--- src/rtl/nn_pkg.sv ---
// Shared definitions for the neural-network weight path.
//
// Holds the default geometry of one weight load (word width, words per row,
// rows per load, row address width), the row typedef, the loader FSM state
// enum and a small width helper used to size counters.
package nn_pkg;

    localparam int unsigned WORD_W_DEF = 10;  // bits per weight word
    localparam int unsigned WORDS_DEF  = 10;  // words per row (one neuron)
    localparam int unsigned ROWS_DEF   = 10;  // rows per load (neurons per layer)
    localparam int unsigned ADDR_W_DEF = 5;   // row address width

    typedef logic [WORD_W_DEF-1:0] word_t;
    typedef word_t row_t [WORDS_DEF];

    typedef enum logic [1:0] {
        StIdle,
        StShift,
        StWrite,
        StFinish
    } state_e;

    // Counter width able to hold 0..n-1, never narrower than one bit.
    function automatic int unsigned clog2_min1(input int unsigned n);
        return (n <= 2) ? 1 : $clog2(n);
    endfunction

endpackage

--- src/rtl/serial_word_shifter.sv ---
// Serial-to-parallel assembler for a single weight word.
//
// Bits arrive MSB first and are shifted into the LSB. word_next is the value
// the word takes once the current bit is accepted, so the parent can capture
// a completed word in the same cycle its last bit is accepted.
//
// Optional feature macro: WEIGHT_LOADER_PARITY_EN. When defined, each word is
// followed by one even-parity bit; par_bit marks that bit (it is not shifted
// into the word) and par_err flags a mismatch combinationally.
//
// Ports:
//   clk       rising-edge clock
//   rst       synchronous active-high reset
//   clr       restart word and parity accumulation (start of a load)
//   shift_en  accept in_bit this cycle
//   par_bit   (parity build) current bit is the parity bit
//   par_err   (parity build) accepted parity bit does not match the word
//   in_bit    serial data bit
//   word_next word value including the current bit
module serial_word_shifter
    import nn_pkg::*;
#(
    parameter int unsigned WORD_W = WORD_W_DEF
) (
    input  logic              clk,
    input  logic              rst,
    input  logic              clr,
    input  logic              shift_en,
`ifdef WEIGHT_LOADER_PARITY_EN
    input  logic              par_bit,
    output logic              par_err,
`endif
    input  logic              in_bit,
    output logic [WORD_W-1:0] word_next
);

    logic [WORD_W-1:0] word_q, word_d;

`ifdef WEIGHT_LOADER_PARITY_EN
    // Running XOR of the data bits of the word being assembled.
    logic par_q, par_d;
`endif

    always_comb begin
        word_next = {word_q[WORD_W-2:0], in_bit};
        word_d    = word_q;
`ifdef WEIGHT_LOADER_PARITY_EN
        par_d   = par_q;
        par_err = 1'b0;
        if (clr) begin
            word_d = '0;
            par_d  = 1'b0;
        end else if (shift_en) begin
            if (par_bit) begin
                // Even parity: data bits XOR parity bit must be zero.
                par_err = par_q ^ in_bit;
                par_d   = 1'b0;
            end else begin
                word_d = word_next;
                par_d  = par_q ^ in_bit;
            end
        end
`else
        if (clr) begin
            word_d = '0;
        end else if (shift_en) begin
            word_d = word_next;
        end
`endif
    end

    always_ff @(posedge clk) begin
        if (rst) begin
            word_q <= '0;
`ifdef WEIGHT_LOADER_PARITY_EN
            par_q  <= 1'b0;
`endif
        end else begin
            word_q <= word_d;
`ifdef WEIGHT_LOADER_PARITY_EN
            par_q  <= par_d;
`endif
        end
    end

endmodule

--- src/rtl/weight_loader.sv ---
// Serial weight loader: receives a bit stream (MSB first, word 0 first),
// assembles ROWS rows of WORDS words and writes each completed row into the
// weight RAM with a one-cycle strobe, then pulses done.
//
// Optional feature macro: WEIGHT_LOADER_PARITY_EN. When defined, every word
// carries a trailing even-parity bit; a mismatch sets the sticky err flag,
// drops the row being assembled and returns to idle without done. When not
// defined, err is tied low and no parity bit is expected.
//
// Ports:
//   clk       rising-edge clock
//   rst       synchronous active-high reset
//   start     one-cycle request to begin a load (ignored unless idle)
//   in_valid  serial bit qualifier
//   in_bit    serial weight data
//   in_ready  loader is accepting serial bits
//   wr_en     one-cycle row write strobe
//   wr_addr   row address for wr_en
//   wr_data   assembled row, word 0 in entry 0
//   busy      loader is not idle
//   done      one-cycle pulse after the last row write
//   err       sticky parity error flag
module weight_loader
    import nn_pkg::*;
#(
    parameter int unsigned WORD_W = WORD_W_DEF,
    parameter int unsigned WORDS  = WORDS_DEF,
    parameter int unsigned ROWS   = ROWS_DEF,
    parameter int unsigned ADDR_W = ADDR_W_DEF
) (
    input  logic              clk,
    input  logic              rst,
    input  logic              start,
    input  logic              in_valid,
    input  logic              in_bit,
    output logic              in_ready,
    output logic              wr_en,
    output logic [ADDR_W-1:0] wr_addr,
    output logic [WORD_W-1:0] wr_data [WORDS],
    output logic              busy,
    output logic              done,
    output logic              err
);

`ifdef WEIGHT_LOADER_PARITY_EN
    localparam int unsigned BITS_PER_WORD = WORD_W + 1;
`else
    localparam int unsigned BITS_PER_WORD = WORD_W;
`endif
    localparam int unsigned BIT_CNT_W  = clog2_min1(BITS_PER_WORD);
    localparam int unsigned WORD_CNT_W = clog2_min1(WORDS);

    localparam logic [BIT_CNT_W-1:0]  LAST_BIT      = BIT_CNT_W'(BITS_PER_WORD - 1);
    localparam logic [BIT_CNT_W-1:0]  LAST_DATA_BIT = BIT_CNT_W'(WORD_W - 1);
    localparam logic [WORD_CNT_W-1:0] LAST_WORD     = WORD_CNT_W'(WORDS - 1);
    localparam logic [ADDR_W-1:0]     LAST_ROW      = ADDR_W'(ROWS - 1);

    state_e                state_q, state_d;
    logic [BIT_CNT_W-1:0]  bit_cnt_q, bit_cnt_d;
    logic [WORD_CNT_W-1:0] word_cnt_q, word_cnt_d;
    logic [ADDR_W-1:0]     row_cnt_q, row_cnt_d;
    logic [WORD_W-1:0]     row_q [WORDS];
    logic [WORD_W-1:0]     row_d [WORDS];

    logic              shift_en;
    logic              clr;
    logic              word_ok;
    logic [WORD_W-1:0] word_next;

`ifdef WEIGHT_LOADER_PARITY_EN
    logic err_q, err_d;
    logic par_bit;
    logic par_err;

    assign par_bit = (bit_cnt_q == LAST_BIT);
    assign word_ok = ~par_err;
    assign err     = err_q;
`else
    assign word_ok = 1'b1;
    assign err     = 1'b0;
`endif

    serial_word_shifter #(
        .WORD_W (WORD_W)
    ) u_shifter (
        .clk       (clk),
        .rst       (rst),
        .clr       (clr),
        .shift_en  (shift_en),
`ifdef WEIGHT_LOADER_PARITY_EN
        .par_bit   (par_bit),
        .par_err   (par_err),
`endif
        .in_bit    (in_bit),
        .word_next (word_next)
    );

    assign wr_addr = row_cnt_q;
    assign wr_data = row_q;
    assign busy    = (state_q != StIdle);

    always_comb begin
        state_d    = state_q;
        bit_cnt_d  = bit_cnt_q;
        word_cnt_d = word_cnt_q;
        row_cnt_d  = row_cnt_q;
        row_d      = row_q;
        shift_en   = 1'b0;
        clr        = 1'b0;
        in_ready   = 1'b0;
        wr_en      = 1'b0;
        done       = 1'b0;
`ifdef WEIGHT_LOADER_PARITY_EN
        err_d      = err_q;
`endif

        unique case (state_q)
            StIdle: begin
                if (start) begin
                    state_d    = StShift;
                    bit_cnt_d  = '0;
                    word_cnt_d = '0;
                    row_cnt_d  = '0;
                    clr        = 1'b1;
`ifdef WEIGHT_LOADER_PARITY_EN
                    err_d      = 1'b0;
`endif
                end
            end

            StShift: begin
                in_ready = 1'b1;
                if (in_valid) begin
                    shift_en  = 1'b1;
                    bit_cnt_d = bit_cnt_q + 1'b1;
                    // Capture the word as soon as its last data bit lands;
                    // wr_data therefore only changes once the next row starts.
                    if (bit_cnt_q == LAST_DATA_BIT) begin
                        row_d[word_cnt_q] = word_next;
                    end
                    if (bit_cnt_q == LAST_BIT) begin
                        bit_cnt_d = '0;
                        if (!word_ok) begin
                            state_d = StIdle;
`ifdef WEIGHT_LOADER_PARITY_EN
                            err_d   = 1'b1;
`endif
                        end else if (word_cnt_q == LAST_WORD) begin
                            word_cnt_d = '0;
                            state_d    = StWrite;
                        end else begin
                            word_cnt_d = word_cnt_q + 1'b1;
                        end
                    end
                end
            end

            StWrite: begin
                wr_en = 1'b1;
                if (row_cnt_q == LAST_ROW) begin
                    state_d = StFinish;
                end else begin
                    row_cnt_d = row_cnt_q + 1'b1;
                    state_d   = StShift;
                end
            end

            StFinish: begin
                done    = 1'b1;
                state_d = StIdle;
            end

            default: state_d = StIdle;
        endcase
    end

    always_ff @(posedge clk) begin
        if (rst) begin
            state_q    <= StIdle;
            bit_cnt_q  <= '0;
            word_cnt_q <= '0;
            row_cnt_q  <= '0;
            for (int i = 0; i < WORDS; i++) begin
                row_q[i] <= '0;
            end
`ifdef WEIGHT_LOADER_PARITY_EN
            err_q      <= 1'b0;
`endif
        end else begin
            state_q    <= state_d;
            bit_cnt_q  <= bit_cnt_d;
            word_cnt_q <= word_cnt_d;
            row_cnt_q  <= row_cnt_d;
            row_q      <= row_d;
`ifdef WEIGHT_LOADER_PARITY_EN
            err_q      <= err_d;
`endif
        end
    end

endmodule

--- config.mk ---
export PLATFORM = ihp-sg13g2
export DESIGN_NAME = weight_loader
export DESIGN_NICKNAME = d
export VERILOG_FILES = /design/src/rtl/nn_pkg.sv /design/src/rtl/serial_word_shifter.sv /design/src/rtl/weight_loader.sv
export SDC_FILE = /design/constraint.sdc
export NUM_CORES = 1
export LEC_CHECK = 0
export ABC_AREA = 1
export BUFFER_PORTS_ARGS = -buffer_cell sg13g2_buf_2
export CORE_MARGIN = 17
export CORE_UTILIZATION = 60
export CTS_BUF_LIST = sg13g2_buf_16
export DETAILED_ROUTE_END_ITERATION = 12
export PLACE_DENSITY_LB_ADDON = 0.3
export RECOVER_POWER = 25
export SYNTH_ARGS = -nofsm -noshare
export SYNTH_HDL_FRONTEND = slang
export SYNTH_SLANG_ARGS = --single-unit
--- constraint.sdc ---
create_clock -name clk -period 2.8 [get_ports clk]
set_input_delay 0.56 -clock clk [delete_from_list [all_inputs] [get_ports clk]]
set_output_delay 0.56 -clock clk [all_outputs]
set_load 0.02 [all_outputs]
# Word level (Yosys, flattened, before mapping)
# Index checks and enable logic that the tools add are counted.
[totals]
out_inout_bits = 110
wordCells = 70
reg_bits = 124
[op_classes]
n_eq_ne = 11
reduce_logical = 11
n_addsub = 3
n_bitwise = 1
muxes = 27
magnitude_cmp = 2
[ops]
columns = ["operator", "count"]
rows = [
  ["bitwise mux 100 bit", 1],
  ["demux 10 bit (select 4 bit)", 1],
  ["two-way mux 4 bit", 6],
  ["one-hot mux 4 bit (2 select lines)", 2],
  ["two-way mux 10 bit", 1],
  ["two-way mux 2 bit", 5],
  ["two-way mux 5 bit", 2],
  ["!= test 2 bit, second input constant", 5],
  ["one-hot mux 5 bit (2 select lines)", 1],
  ["AND reduction 3 bit", 3],
  ["adder 4 x 1 -> 4 bit, second input constant", 2],
  ["== test 4 bit, second input constant", 2],
  ["one-hot mux 2 bit (4 select lines)", 1],
  ["AND reduction 4 bit", 2],
  ["two-way mux 1 bit", 7],
  ["nonzero test 2 bit", 3],
  ["adder 5 x 1 -> 5 bit, second input constant", 1],
  ["== test 5 x 4 -> 1 bit, second input constant", 1],
  ["greater-or-equal comparator 5 bit, second input constant", 1],
  ["< comparator 5 x 1 -> 1 bit, second input constant", 1],
  ["inverter 4 -> 5 bit", 1],
  ["== test 2 bit, second input constant", 2],
  ["== test 2 x 1 -> 1 bit, second input constant", 1],
  ["logical NOT 2 bit", 1],
  ["other kinds (2)", 2],
]

# Depth between registers and ports, before layout
# Gate-level depths: netlist (run 1).
[depth]
word_depth = 6
mapped_depth = 9
depth_no_buf = 9

# Cells and area by module
# Synthesis (run 1) repeated with hierarchy kept, for this count alone.
[hier_totals]
hier_cells = 663
area_unflattened_um2 = 10637.8
[by_module_without_submodules]
columns = ["mod", "seq_area_each_um2", "area_per_inst_um2", "cells_per_inst", "n_inst"]
rows = [
  ["weight_loader", 5633.7, 9808.6, 603, 1],
  ["serial_word_shifter", 440.9, 829.2, 60, 1],
]

# Least setup slack after synthesis (run 1)
# Ideal clock, no wire load.
[synth_path]
path_type = "in2reg"
startpoint = "in in_valid"
endpoint = "reg row_q, in the netlist wr_data[50]"
cell_stages = 8
t_arrival_ns = 1.207
path_slack_ns = 1.473
setup_ns = 0.119
cell_sequence = "nand3_1 > buf_4 > nor3_2 > buf_8 > nand2_2 > buf_8 > nand2b_2 > nor2b_2"
[synth_between]
elab_chain_cells = 1
[synth_lines]
columns = ["element", "line_no", "rtl"]
rows = [
  ["from (decl)", "weight_loader.sv:34", "input logic in_valid,"],
  ["AND reduction 3 bit (no source line)", "n/a", ""],
  ["to (signal assigned)", "weight_loader.sv:194", "row_q <= row_d;"],
  ["to (decl)", "weight_loader.sv:62", "logic [WORD_W-1:0] row_q [WORDS];"],
]
# No other way between the ends.
# A chain may end at the register's enable or synchronous reset.

# Worst setup path after layout (run 1)
[layout_path]
startpoint = "in in_valid"
endpoint = "reg row_q, in the netlist wr_data[97]"
# Same word-level chain as after synthesis.

==> impl_metrics.env, run 1 <==
export IMPL_status="finished, violations left"
export IMPL_violations="max-fanout violations"
export IMPL_rows=36
export IMPL_crit_type="input port to flop"
export IMPL_startpoint_type="input port"
export IMPL_wl_per_cell_um=25.7
export IMPL_cts_resized=0
export IMPL_grt_max_degree=17
export IMPL_synthToLayoutAreaGrowth_pct=32.3
export IMPL_grt_antenna_before_repair=0
export IMPL_grt_overflow_total=0
export IMPL_diodes=0
export IMPL_cts_made_buffers=49
export IMPL_initial_core_util_pct=62.7
export IMPL_yosysSeqAreaShare_pct=50.5
export IMPL_dieHeight_um=176
export IMPL_hp_class="flop to flop"
export IMPL_htree_levels=5
export IMPL_max_freq_ghz=0.519
export IMPL_drt_iter0_markers=439
export IMPL_vias=5688
export IMPL_maxSlewViolCount=0
export IMPL_nNetsFinal=1028
export IMPL_wl_mm=26.3
export IMPL_hold_buffers=0
export IMPL_syn_area_per_cell_um2=16.9
export IMPL_ir_drop_mv=12.2
export IMPL_routabilityCongestion=0.501
export IMPL_cts_setup_buffers=0
export IMPL_mostFrequentLayoutCells="dfrbpq_1, tiehi, buf_1"
export IMPL_end_kind="flop"
export IMPL_tns_ns=0
export IMPL_wl_metal3_mm=10.3
export IMPL_max_slew_margin_pct=86.9
export IMPL_root_buffer="buf_16"
export IMPL_min_path_cells=2
export IMPL_drive_gt1_share_pct=28.7
export IMPL_postLayoutCoreUtil_pct=82.9
export IMPL_ant_nets=0
export IMPL_tritoncts="done"
export IMPL_clock_skew_ns=0.00876
export IMPL_remaining_drc_errors=0
export IMPL_hold_viol=0
export IMPL_final_setup_viol_count=0
export IMPL_viasPerCell=5.55
export IMPL_drv_fanout=1
export IMPL_period_minus_slack_ns=1.93
export IMPL_core_region_area_um2=19200
export IMPL_insertion_delay_ns=0.28
export IMPL_maxCapViolCount=0
export IMPL_post_route_period_util_pct=68.8
export IMPL_cp_max_fo=8
export IMPL_place_hpwl_mm=18.0
export IMPL_worstMarginPinSlew_ns=0.330
export IMPL_die_w_um=176
export IMPL_grt_pass1_vias=5800
export IMPL_critPathArrivalTime_ns=2.09
export IMPL_io_buffers=113
export IMPL_clk_pin_slew_ns=0.02
export IMPL_ys_seq_elements=124
export IMPL_cts_num_sinks=124
export IMPL_synth_main_ff_cell="dfrbpq_1"
export IMPL_reg2regPathDepth=8
export IMPL_grtUsagemetal4_pct=0.921
export IMPL_crit_required_ns=2.96
export IMPL_dieArea_um2=30800
export IMPL_grtUsagemetal3_pct=15.8
export IMPL_rsz0062_at_grt="false"
export IMPL_busiest_layer="Metal2"
export IMPL_syn_cell_area_um2=12000
export IMPL_yosysUniqueCellTypes=25
export IMPL_power_total_mw=5.95
export IMPL_drt_metal2_wl_mm=14.3
export IMPL_use_metal2_pct=31.5
export IMPL_io_pins=115
export IMPL_grt_pass1_wl_mm=40.7
export IMPL_dr_pass1_iters=5
export IMPL_cts_max_path_buffers=3
export IMPL_route_metal4_wl_mm=1.65
export IMPL_grt_util_all_layers_pct=11.6
export IMPL_tap_cells=0
export IMPL_synthCells=714
export IMPL_power_density_nw_per_um2=374
export IMPL_ys_warn_count=1
export IMPL_p_leak_nw=352
[path summary, 6_finish.rpt]
kind	slack, ns	end	from
worst max-delay path	0.87	wr_data[97]	in_valid
worst min-delay path	0.30	wr_data[5]	wr_data[5]
worst max register to register	0.92	wr_data[97]	state_q[0]
worst min register to register	0.30	wr_data[5]	wr_data[5]
[flip-flops by register name, indices dropped and copies added (netlist names)]
name,flops
wr_addr,5
u_shifter.word_q,9
bit_cnt_q,4
state_q,2
word_cnt_q,4
wr_data,100
[layer usage]
layer	part of all wire (%)	up-vias
Metal5	0.17	-
Metal4	6.3	5
Metal3	39	244
Metal2	54	2573
Metal1	-	2866
[synth_stat cells (18+ instances only)]
cell      number  area (µm²)
nor2b_2       80        1020
nor2_1        61         443
buf_1         18         131
dfrbpq_1     124        6070
nor3_1        26         236
inv_1         30         163
nand2b_2      80        1160
a21oi_1       27         245
buf_8         19         448
nand2_1      110         798
nand3_1       83         753
[critical path, stage by stage]
cell	delay, ns
buf_2	0.06
nand3_1	0.29
nor3_2	0.33
buf_1	0.23
buf_1	0.15
buf_1	0.18
nand3_1	0.16
nand2_1	0.10
nor2b_2	0.04
[area by class of cell]
class	instances	area, µm²
tie cells	125	907
fillers	697	3290
clock inverters	4	21.8
repair buffers	181	1430
multi-input cells	506	5060
clock buffers	49	2220
inverters	36	203
flip-flops and latches	124	6070
[logic make-up (layout without fill, tap and decap cells)]
| group | after synthesis | in the layout | synth area share (%) |
|---|---|---|---|
| compound gates | 41 | 41 | 3.09 |
| simple gates | 464 | 464 | 38.9 |
| buf+inv | 82 | 270 | 7.30 |
| xor+xnor | 1 | 1 | 0.121 |
| other cells | 2 | 125 | 0.121 |
| flops | 124 | 124 | 50.5 |
[per-stage QoR]
stage / setup slack, ns / hold slack [ns] / cell area (µm²) / cells
3_5_place_dp: 0.716 / 0.302 / 13800 / 972
6_report: 0.874 / 0.304 / 15900 / 1025
4_1_cts: 0.916 / 0.310 / 16000 / 1025
5_1_grt: 0.784 / 0.326 / 15900 / 1025
3_3_place_gp: 0.785 / 0.287 / 13800 / 972
2_1_floorplan: 1.47 / 0.272 / 12900 / 837
[report_power, final]
group	switching (mW)	internal (mW)
sequential	0.0104	2.42
clock	0.824	2.53
combinational	0.125	0.0350
total	0.959	4.99
No activity file was read; power rests on OpenSTA's default activity.
==> run 2, diff against run 1 <==
--- a/config.mk
+++ b/config.mk
@@ -8,7 +8,7 @@
 export ABC_AREA = 1
 export BUFFER_PORTS_ARGS = -buffer_cell sg13g2_buf_2
 export CORE_MARGIN = 17
-export CORE_UTILIZATION = 60
+export CORE_UTILIZATION = 57
 export CTS_BUF_LIST = sg13g2_buf_16
 export DETAILED_ROUTE_END_ITERATION = 12
 export PLACE_DENSITY_LB_ADDON = 0.3
==> constraint.sdc (replaced) <==
create_clock -name clk -period 1.8 [get_ports clk]
set_input_delay 0.36 -clock clk [delete_from_list [all_inputs] [get_ports clk]]
set_output_delay 0.36 -clock clk [all_outputs]
set_load 0.02 [all_outputs]
==> run 2 against run 1 <==
Clock-buffer cell count is the same. Flip-flop and latch count unchanged. Global-route usage is 1.5 points lower. Critical path type is now flop to flop. Register-to-register slack got worse by 0.63 ns. Sequential power rose by 56%. The flow still finishes with violations (max-fanout violations).
==> impl_metrics.env, run 2 (synthesis results as in run 1) <==
export IMPL_grt_max_degree=17
export IMPL_hold_viol=0
export IMPL_netSwitchingFraction_pct=16.0
export IMPL_root_buffer="buf_16"
export IMPL_hp_class="flop to flop"
export IMPL_dp_cells=977
export IMPL_status="finished, violations left"
export IMPL_cts_num_sinks=124
export IMPL_reg2regPathDepth=8
export IMPL_dieHeight_um=179
export IMPL_mostFrequentLayoutCells="dfrbpq_1, tiehi, buf_1"
export IMPL_remaining_drc_errors=0
export IMPL_largest_reg_flops=100
export IMPL_worstMarginPinSlew_ns=0.277
export IMPL_wl_mm=24.0
export IMPL_maxCapViolCount=0
export IMPL_tritoncts="done"
export IMPL_clock_skew_ns=0.0117
export IMPL_synthToLayoutAreaGrowth_pct=32.9
export IMPL_tns_ns=0
export IMPL_grt_util_all_layers_pct=10.1
export IMPL_rsz0062_at_grt="false"
export IMPL_drive_gt1_share_pct=29.1
export IMPL_grt_pass1_vias=5601
export IMPL_die_w_um=179
export IMPL_cts_setup_buffers=0
export IMPL_clk_pin_slew_ns=0.02
export IMPL_critPathArrivalTime_ns=1.66
export IMPL_htree_levels=5
export IMPL_fillCellCount=819
export IMPL_worst_r2r_startpoint="state_q[0]"
export IMPL_final_setup_viol_count=0
export IMPL_crit_family="simple AND/OR/NAND/NOR gates"
export IMPL_insertion_delay_ns=0.28
export IMPL_period_minus_slack_ns=1.51
export IMPL_grt_antenna_before_repair=0
export IMPL_p_int_mw=7.76
export IMPL_place_hpwl_mm=17.2
export IMPL_diodes=0
export IMPL_critPathBufInv=3
export IMPL_routabilityCongestion=0.505
export IMPL_timing_rr_end="wr_data[98]"
export IMPL_critPathMaxStageDelay_ns=0.26
export IMPL_power_density_nw_per_um2=577
export IMPL_grt_pass1_wl_mm=37.0
export IMPL_crit_path_top_delay_cell="dfrbpq_1"
export IMPL_viasPerCell=5.21
export IMPL_nNetsFinal=1033
export IMPL_hold_buffers=0
export IMPL_violations="max-fanout violations"
export IMPL_min_path_cells=2
export IMPL_io_buffers=113
export IMPL_end_kind="flop"
export IMPL_cp_max_fo=8
export IMPL_core_region_area_um2=20300
export IMPL_crit_type="flop to flop"
export IMPL_wl_per_cell_um=23.3
export IMPL_initial_core_util_pct=59.3
export IMPL_switching_power_mw=1.48
export IMPL_hold_end="wr_data[11]"
export IMPL_cts_resized=0
export IMPL_rows=37
export IMPL_dieArea_um2=32100
export IMPL_io_pins=115
export IMPL_cp_cell_sequence="nand3_1 -> nor3_2 -> buf_2 -> buf_1 -> buf_1 -> nand3_1 -> nand2_1 -> nor2b_2"
export IMPL_drv_fanout=1
export IMPL_min_delay_start="wr_data[11]"
export IMPL_maxSlewViolCount=0
export IMPL_clock_power_share_pct=56.4
export IMPL_power_frac_comb_pct=2.6
export IMPL_startpoint_type="flop"
export IMPL_ir_drop_mv=7.49
export IMPL_ant_nets=0
export IMPL_cts_made_buffers=49
export IMPL_dr_pass1_iters=5
export IMPL_stdcell_count=1030
export IMPL_max_freq_ghz=0.664
export IMPL_tap_cells=0
export IMPL_postLayoutCoreUtil_pct=78.9
export IMPL_max_slew_margin_pct=89.0
export IMPL_crit_required_ns=1.96
export IMPL_seq_power_share_pct=40.9
export IMPL_grt_overflow_total=0
export IMPL_cts_max_path_buffers=3
export IMPL_reg2reg_slack_ns=0.29
export IMPL_drt_iter0_markers=278
export IMPL_post_route_period_util_pct=83.6
export IMPL_vias=5366
export IMPL_p_leak_nw=407
==> run 2: worst min-delay path, delay by kind of cell (launching register included) <==
| family | cells | cell delay, ns |
|---|---|---|
| simple gates | 2 | 0.09 |
| flops | 1 | 0.17 |
==> run 2: metal layers <==
layer   wire (µm)  part of all wire [%]  track usage [%]  up-vias
Metal4        748                   3.1           0.0701        4
Metal2      12800                    53             25.8     2373
Metal1          -                     -                -     2875
Metal5         44                  0.18                0        -
Metal3      10400                    43             15.5      114
==> run 2: cell type report <==
class / instances / area, µm² / share of cell area, %
clock buffer: 49 / 2220 / 13.9
clock inverter: 4 / 21.8 / 0.136
inverter: 36 / 207 / 1.29
multi-input combinational: 506 / 5060 / 31.7
sequential: 124 / 6070 / 38.0
tie: 125 / 907 / 5.67
timing repair buffer: 186 / 1500 / 9.36
==> run 2: worst max-delay path by stage <==
stage	endpoint	slack, ns	depth (start not counted)	from
after floorplan	wr_data[96]	0.67	8	in_valid
after global placement	wr_data[85]	0.23	9	in_valid
after detailed placement	wr_data[84]	0.21	9	in_valid
after CTS	wr_data[98]	0.31	8	state_q[0]
after global routing	wr_data[98]	0.14	8	state_q[0]
final	wr_data[98]	0.29	8	state_q[0]
==> run 2: power by group through the flow <==
stage                     Clock, mW  Combinational, mW  Sequential, mW
final                          5.21              0.244            3.78
after CTS                      5.23              0.235            3.78
after detailed placement          0              0.231            3.80
after global placement            0              0.229            3.80
after global routing           5.37              0.273            3.78
after floorplan                   0              0.172            3.80
==> run 2: through the flow <==
step / worst slack (ns) / total power, mW / hold slack [ns] / area [µm²]
finish: 0.295 / 9.24 / 0.302 / 16000
global route: 0.139 / 9.42 / 0.319 / 16000
CTS: 0.310 / 9.24 / 0.301 / 16100
detailed placement: 0.213 / 4.03 / 0.295 / 13900
global placement: 0.232 / 4.03 / 0.284 / 13900
floorplan: 0.673 / 3.97 / 0.272 / 12900
==> run 3, diff against run 2 <==
--- a/config.mk
+++ b/config.mk
@@ -8,7 +8,7 @@
 export ABC_AREA = 1
 export BUFFER_PORTS_ARGS = -buffer_cell sg13g2_buf_2
 export CORE_MARGIN = 17
-export CORE_UTILIZATION = 57
+export CORE_UTILIZATION = 52
 export CTS_BUF_LIST = sg13g2_buf_16
 export DETAILED_ROUTE_END_ITERATION = 12
 export PLACE_DENSITY_LB_ADDON = 0.3
==> constraint.sdc (replaced) <==
create_clock -name clk -period 1.24 [get_ports clk]
set_input_delay 0.248 -clock clk [delete_from_list [all_inputs] [get_ports clk]]
set_output_delay 0.248 -clock clk [all_outputs]
set_load 0.02 [all_outputs]
==> run 3 against run 2 <==
Largest power group unchanged. Critical endpoint is now wr_data[79]. The run still ends with max-fanout violations unresolved. Largest cell class unchanged. Clock power up 45%. Via count up 0.37%. Sequential power up 45%. Critical path type unchanged. Routed wire length about the same.
==> impl_metrics.env, run 3 (synthesis results as in run 1) <==
export IMPL_wl_per_cell_um=22.7
export IMPL_hold_buffers=0
export IMPL_dieHeight_um=186
export IMPL_grt_pass1_wl_mm=37.6
export IMPL_diodes=0
export IMPL_cts_max_path_buffers=3
export IMPL_synthToLayoutAreaGrowth_pct=37.1
export IMPL_wl_mm=24.0
export IMPL_worstMarginPinSlew_ns=0.285
export IMPL_grt_pass1_vias=5685
export IMPL_violations="max-fanout violations"
export IMPL_clk_pin_slew_ns=0.02
export IMPL_initial_core_util_pct=53.8
export IMPL_postLayoutCoreUtil_pct=73.8
export IMPL_post_route_period_util_pct=94.1
export IMPL_max_slew_margin_pct=88.6
export IMPL_die_w_um=186
export IMPL_mostFrequentLayoutCells="tiehi, dfrbpq_1, nand2_1"
export IMPL_status="finished, violations left"
export IMPL_tap_cells=0
export IMPL_dr_pass1_iters=4
export IMPL_power_frac_comb_pct=2.8
export IMPL_hp_class="input port to flop"
export IMPL_whs_ns=0.167
export IMPL_htree_levels=5
export IMPL_nNetsFinal=1060
export IMPL_end_kind="flop"
export IMPL_maxSlewViolCount=0
export IMPL_clock_power_share_pct=56.3
export IMPL_grt_overflow_total=0
export IMPL_hold_viol=0
export IMPL_dp_slack_ns=-0.0278
export IMPL_vias=5386
export IMPL_grt_util_all_layers_pct=9.55
export IMPL_critPathArrivalTime_ns=1.34
export IMPL_p_int_mw=11.3
export IMPL_remaining_drc_errors=0
export IMPL_p_leak_nw=513
export IMPL_seq_power_share_pct=40.9
export IMPL_ir_drop_mv=19.2
export IMPL_drt_iter0_markers=225
export IMPL_io_pins=115
export IMPL_tns_ns=0
export IMPL_final_common_cell="tiehi"
export IMPL_rows=39
export IMPL_switching_power_mw=2.12
export IMPL_cp_max_fo=7
export IMPL_insertion_delay_ns=0.29
export IMPL_root_buffer="buf_16"
export IMPL_final_setup_viol_count=0
export IMPL_startpoint_type="flop"
export IMPL_grt_max_degree=17
export IMPL_routabilityCongestion=0.500
export IMPL_dieArea_um2=34600
export IMPL_drv_fanout=1
export IMPL_period_minus_slack_ns=1.17
export IMPL_power_total_mw=13.4
export IMPL_fin_ws_ns=0.0730
export IMPL_cts_made_buffers=49
export IMPL_cts_num_sinks=124
export IMPL_rsz0062_at_grt="false"
export IMPL_place_hpwl_mm=17.8
export IMPL_netSwitchingFraction_pct=15.8
export IMPL_viasPerCell=5.10
export IMPL_crit_type="flop to flop"
export IMPL_core_region_area_um2=22400
export IMPL_clock_skew_ns=0.00492
export IMPL_power_density_nw_per_um2=813
export IMPL_drive_gt1_share_pct=32.4
export IMPL_grt_antenna_before_repair=0
export IMPL_io_buffers=113
export IMPL_largest_reg_flops=100
export IMPL_tritoncts="done"
export IMPL_maxCapViolCount=0
export IMPL_ant_nets=0
export IMPL_max_freq_ghz=0.857
export IMPL_reg2reg_slack_ns=0.07
export IMPL_crit_required_ns=1.41
-- run 3: final cells by class --
class | instances | area, µm²
clock buffer | 49 | 2220
clock inverter | 4 | 21.8
fill | 989 | 5870
inverter | 36 | 209
multi-input combinational | 506 | 5070
sequential | 124 | 6080
tie | 125 | 907
timing repair buffer | 213 | 1990
-- run 3: metrics by stage --
stage | cells | area (µm²)
after floorplan | 837 | 12900
after global placement | 995 | 14200
after detailed placement | 995 | 14200
after CTS | 1048 | 16500
after global routing | 1057 | 16500
final | 1057 | 16500
-- run 3: worst paths after layout --
kind	from	end	cells after the start
max	state_q[1]	wr_data[79]	9
min	rst	state_q[1]	2
max reg2reg	state_q[1]	wr_data[79]	9
min reg2reg	word_cnt_q[2]	word_cnt_q[2]	2
-- run 3: layer usage --
layer	GRT usage [%]	wire length (µm)
Metal5	0	8
Metal4	0	405
Metal3	15.2	10600
Metal2	23.9	13000
-- run 3: power by group through the flow --
stage	combinational (mW)	sequential, mW	clock [mW]
6_report	0.377	5.48	7.55
5_1_grt	0.423	5.48	7.81
4_1_cts	0.365	5.48	7.60
3_5_place_dp	0.361	5.51	0
3_3_place_gp	0.358	5.51	0
2_1_floorplan	0.250	5.51	0
-- run 3: critical path: stages (launching register included) --
cell and delay, ns:
dfrbpq_1 0.17, inv_1 0.04, nand3_1 0.07, buf_4 0.10
nor3_2 0.15, buf_2 0.15, buf_2 0.12, nand3_1 0.11
nand2_1 0.08, nor2b_2 0.04
-- run 3: repair_timing --
| item | 4_1_cts | 5_1_grt |
|---|---|---|
| gates cloned | 0 | 0 |
| setup buffers | 0 | 9 |
| resized for setup | 1 | 14 |
| setup endpoints to repair | 1 | 52 |
| pin swaps | 0 | 5 |
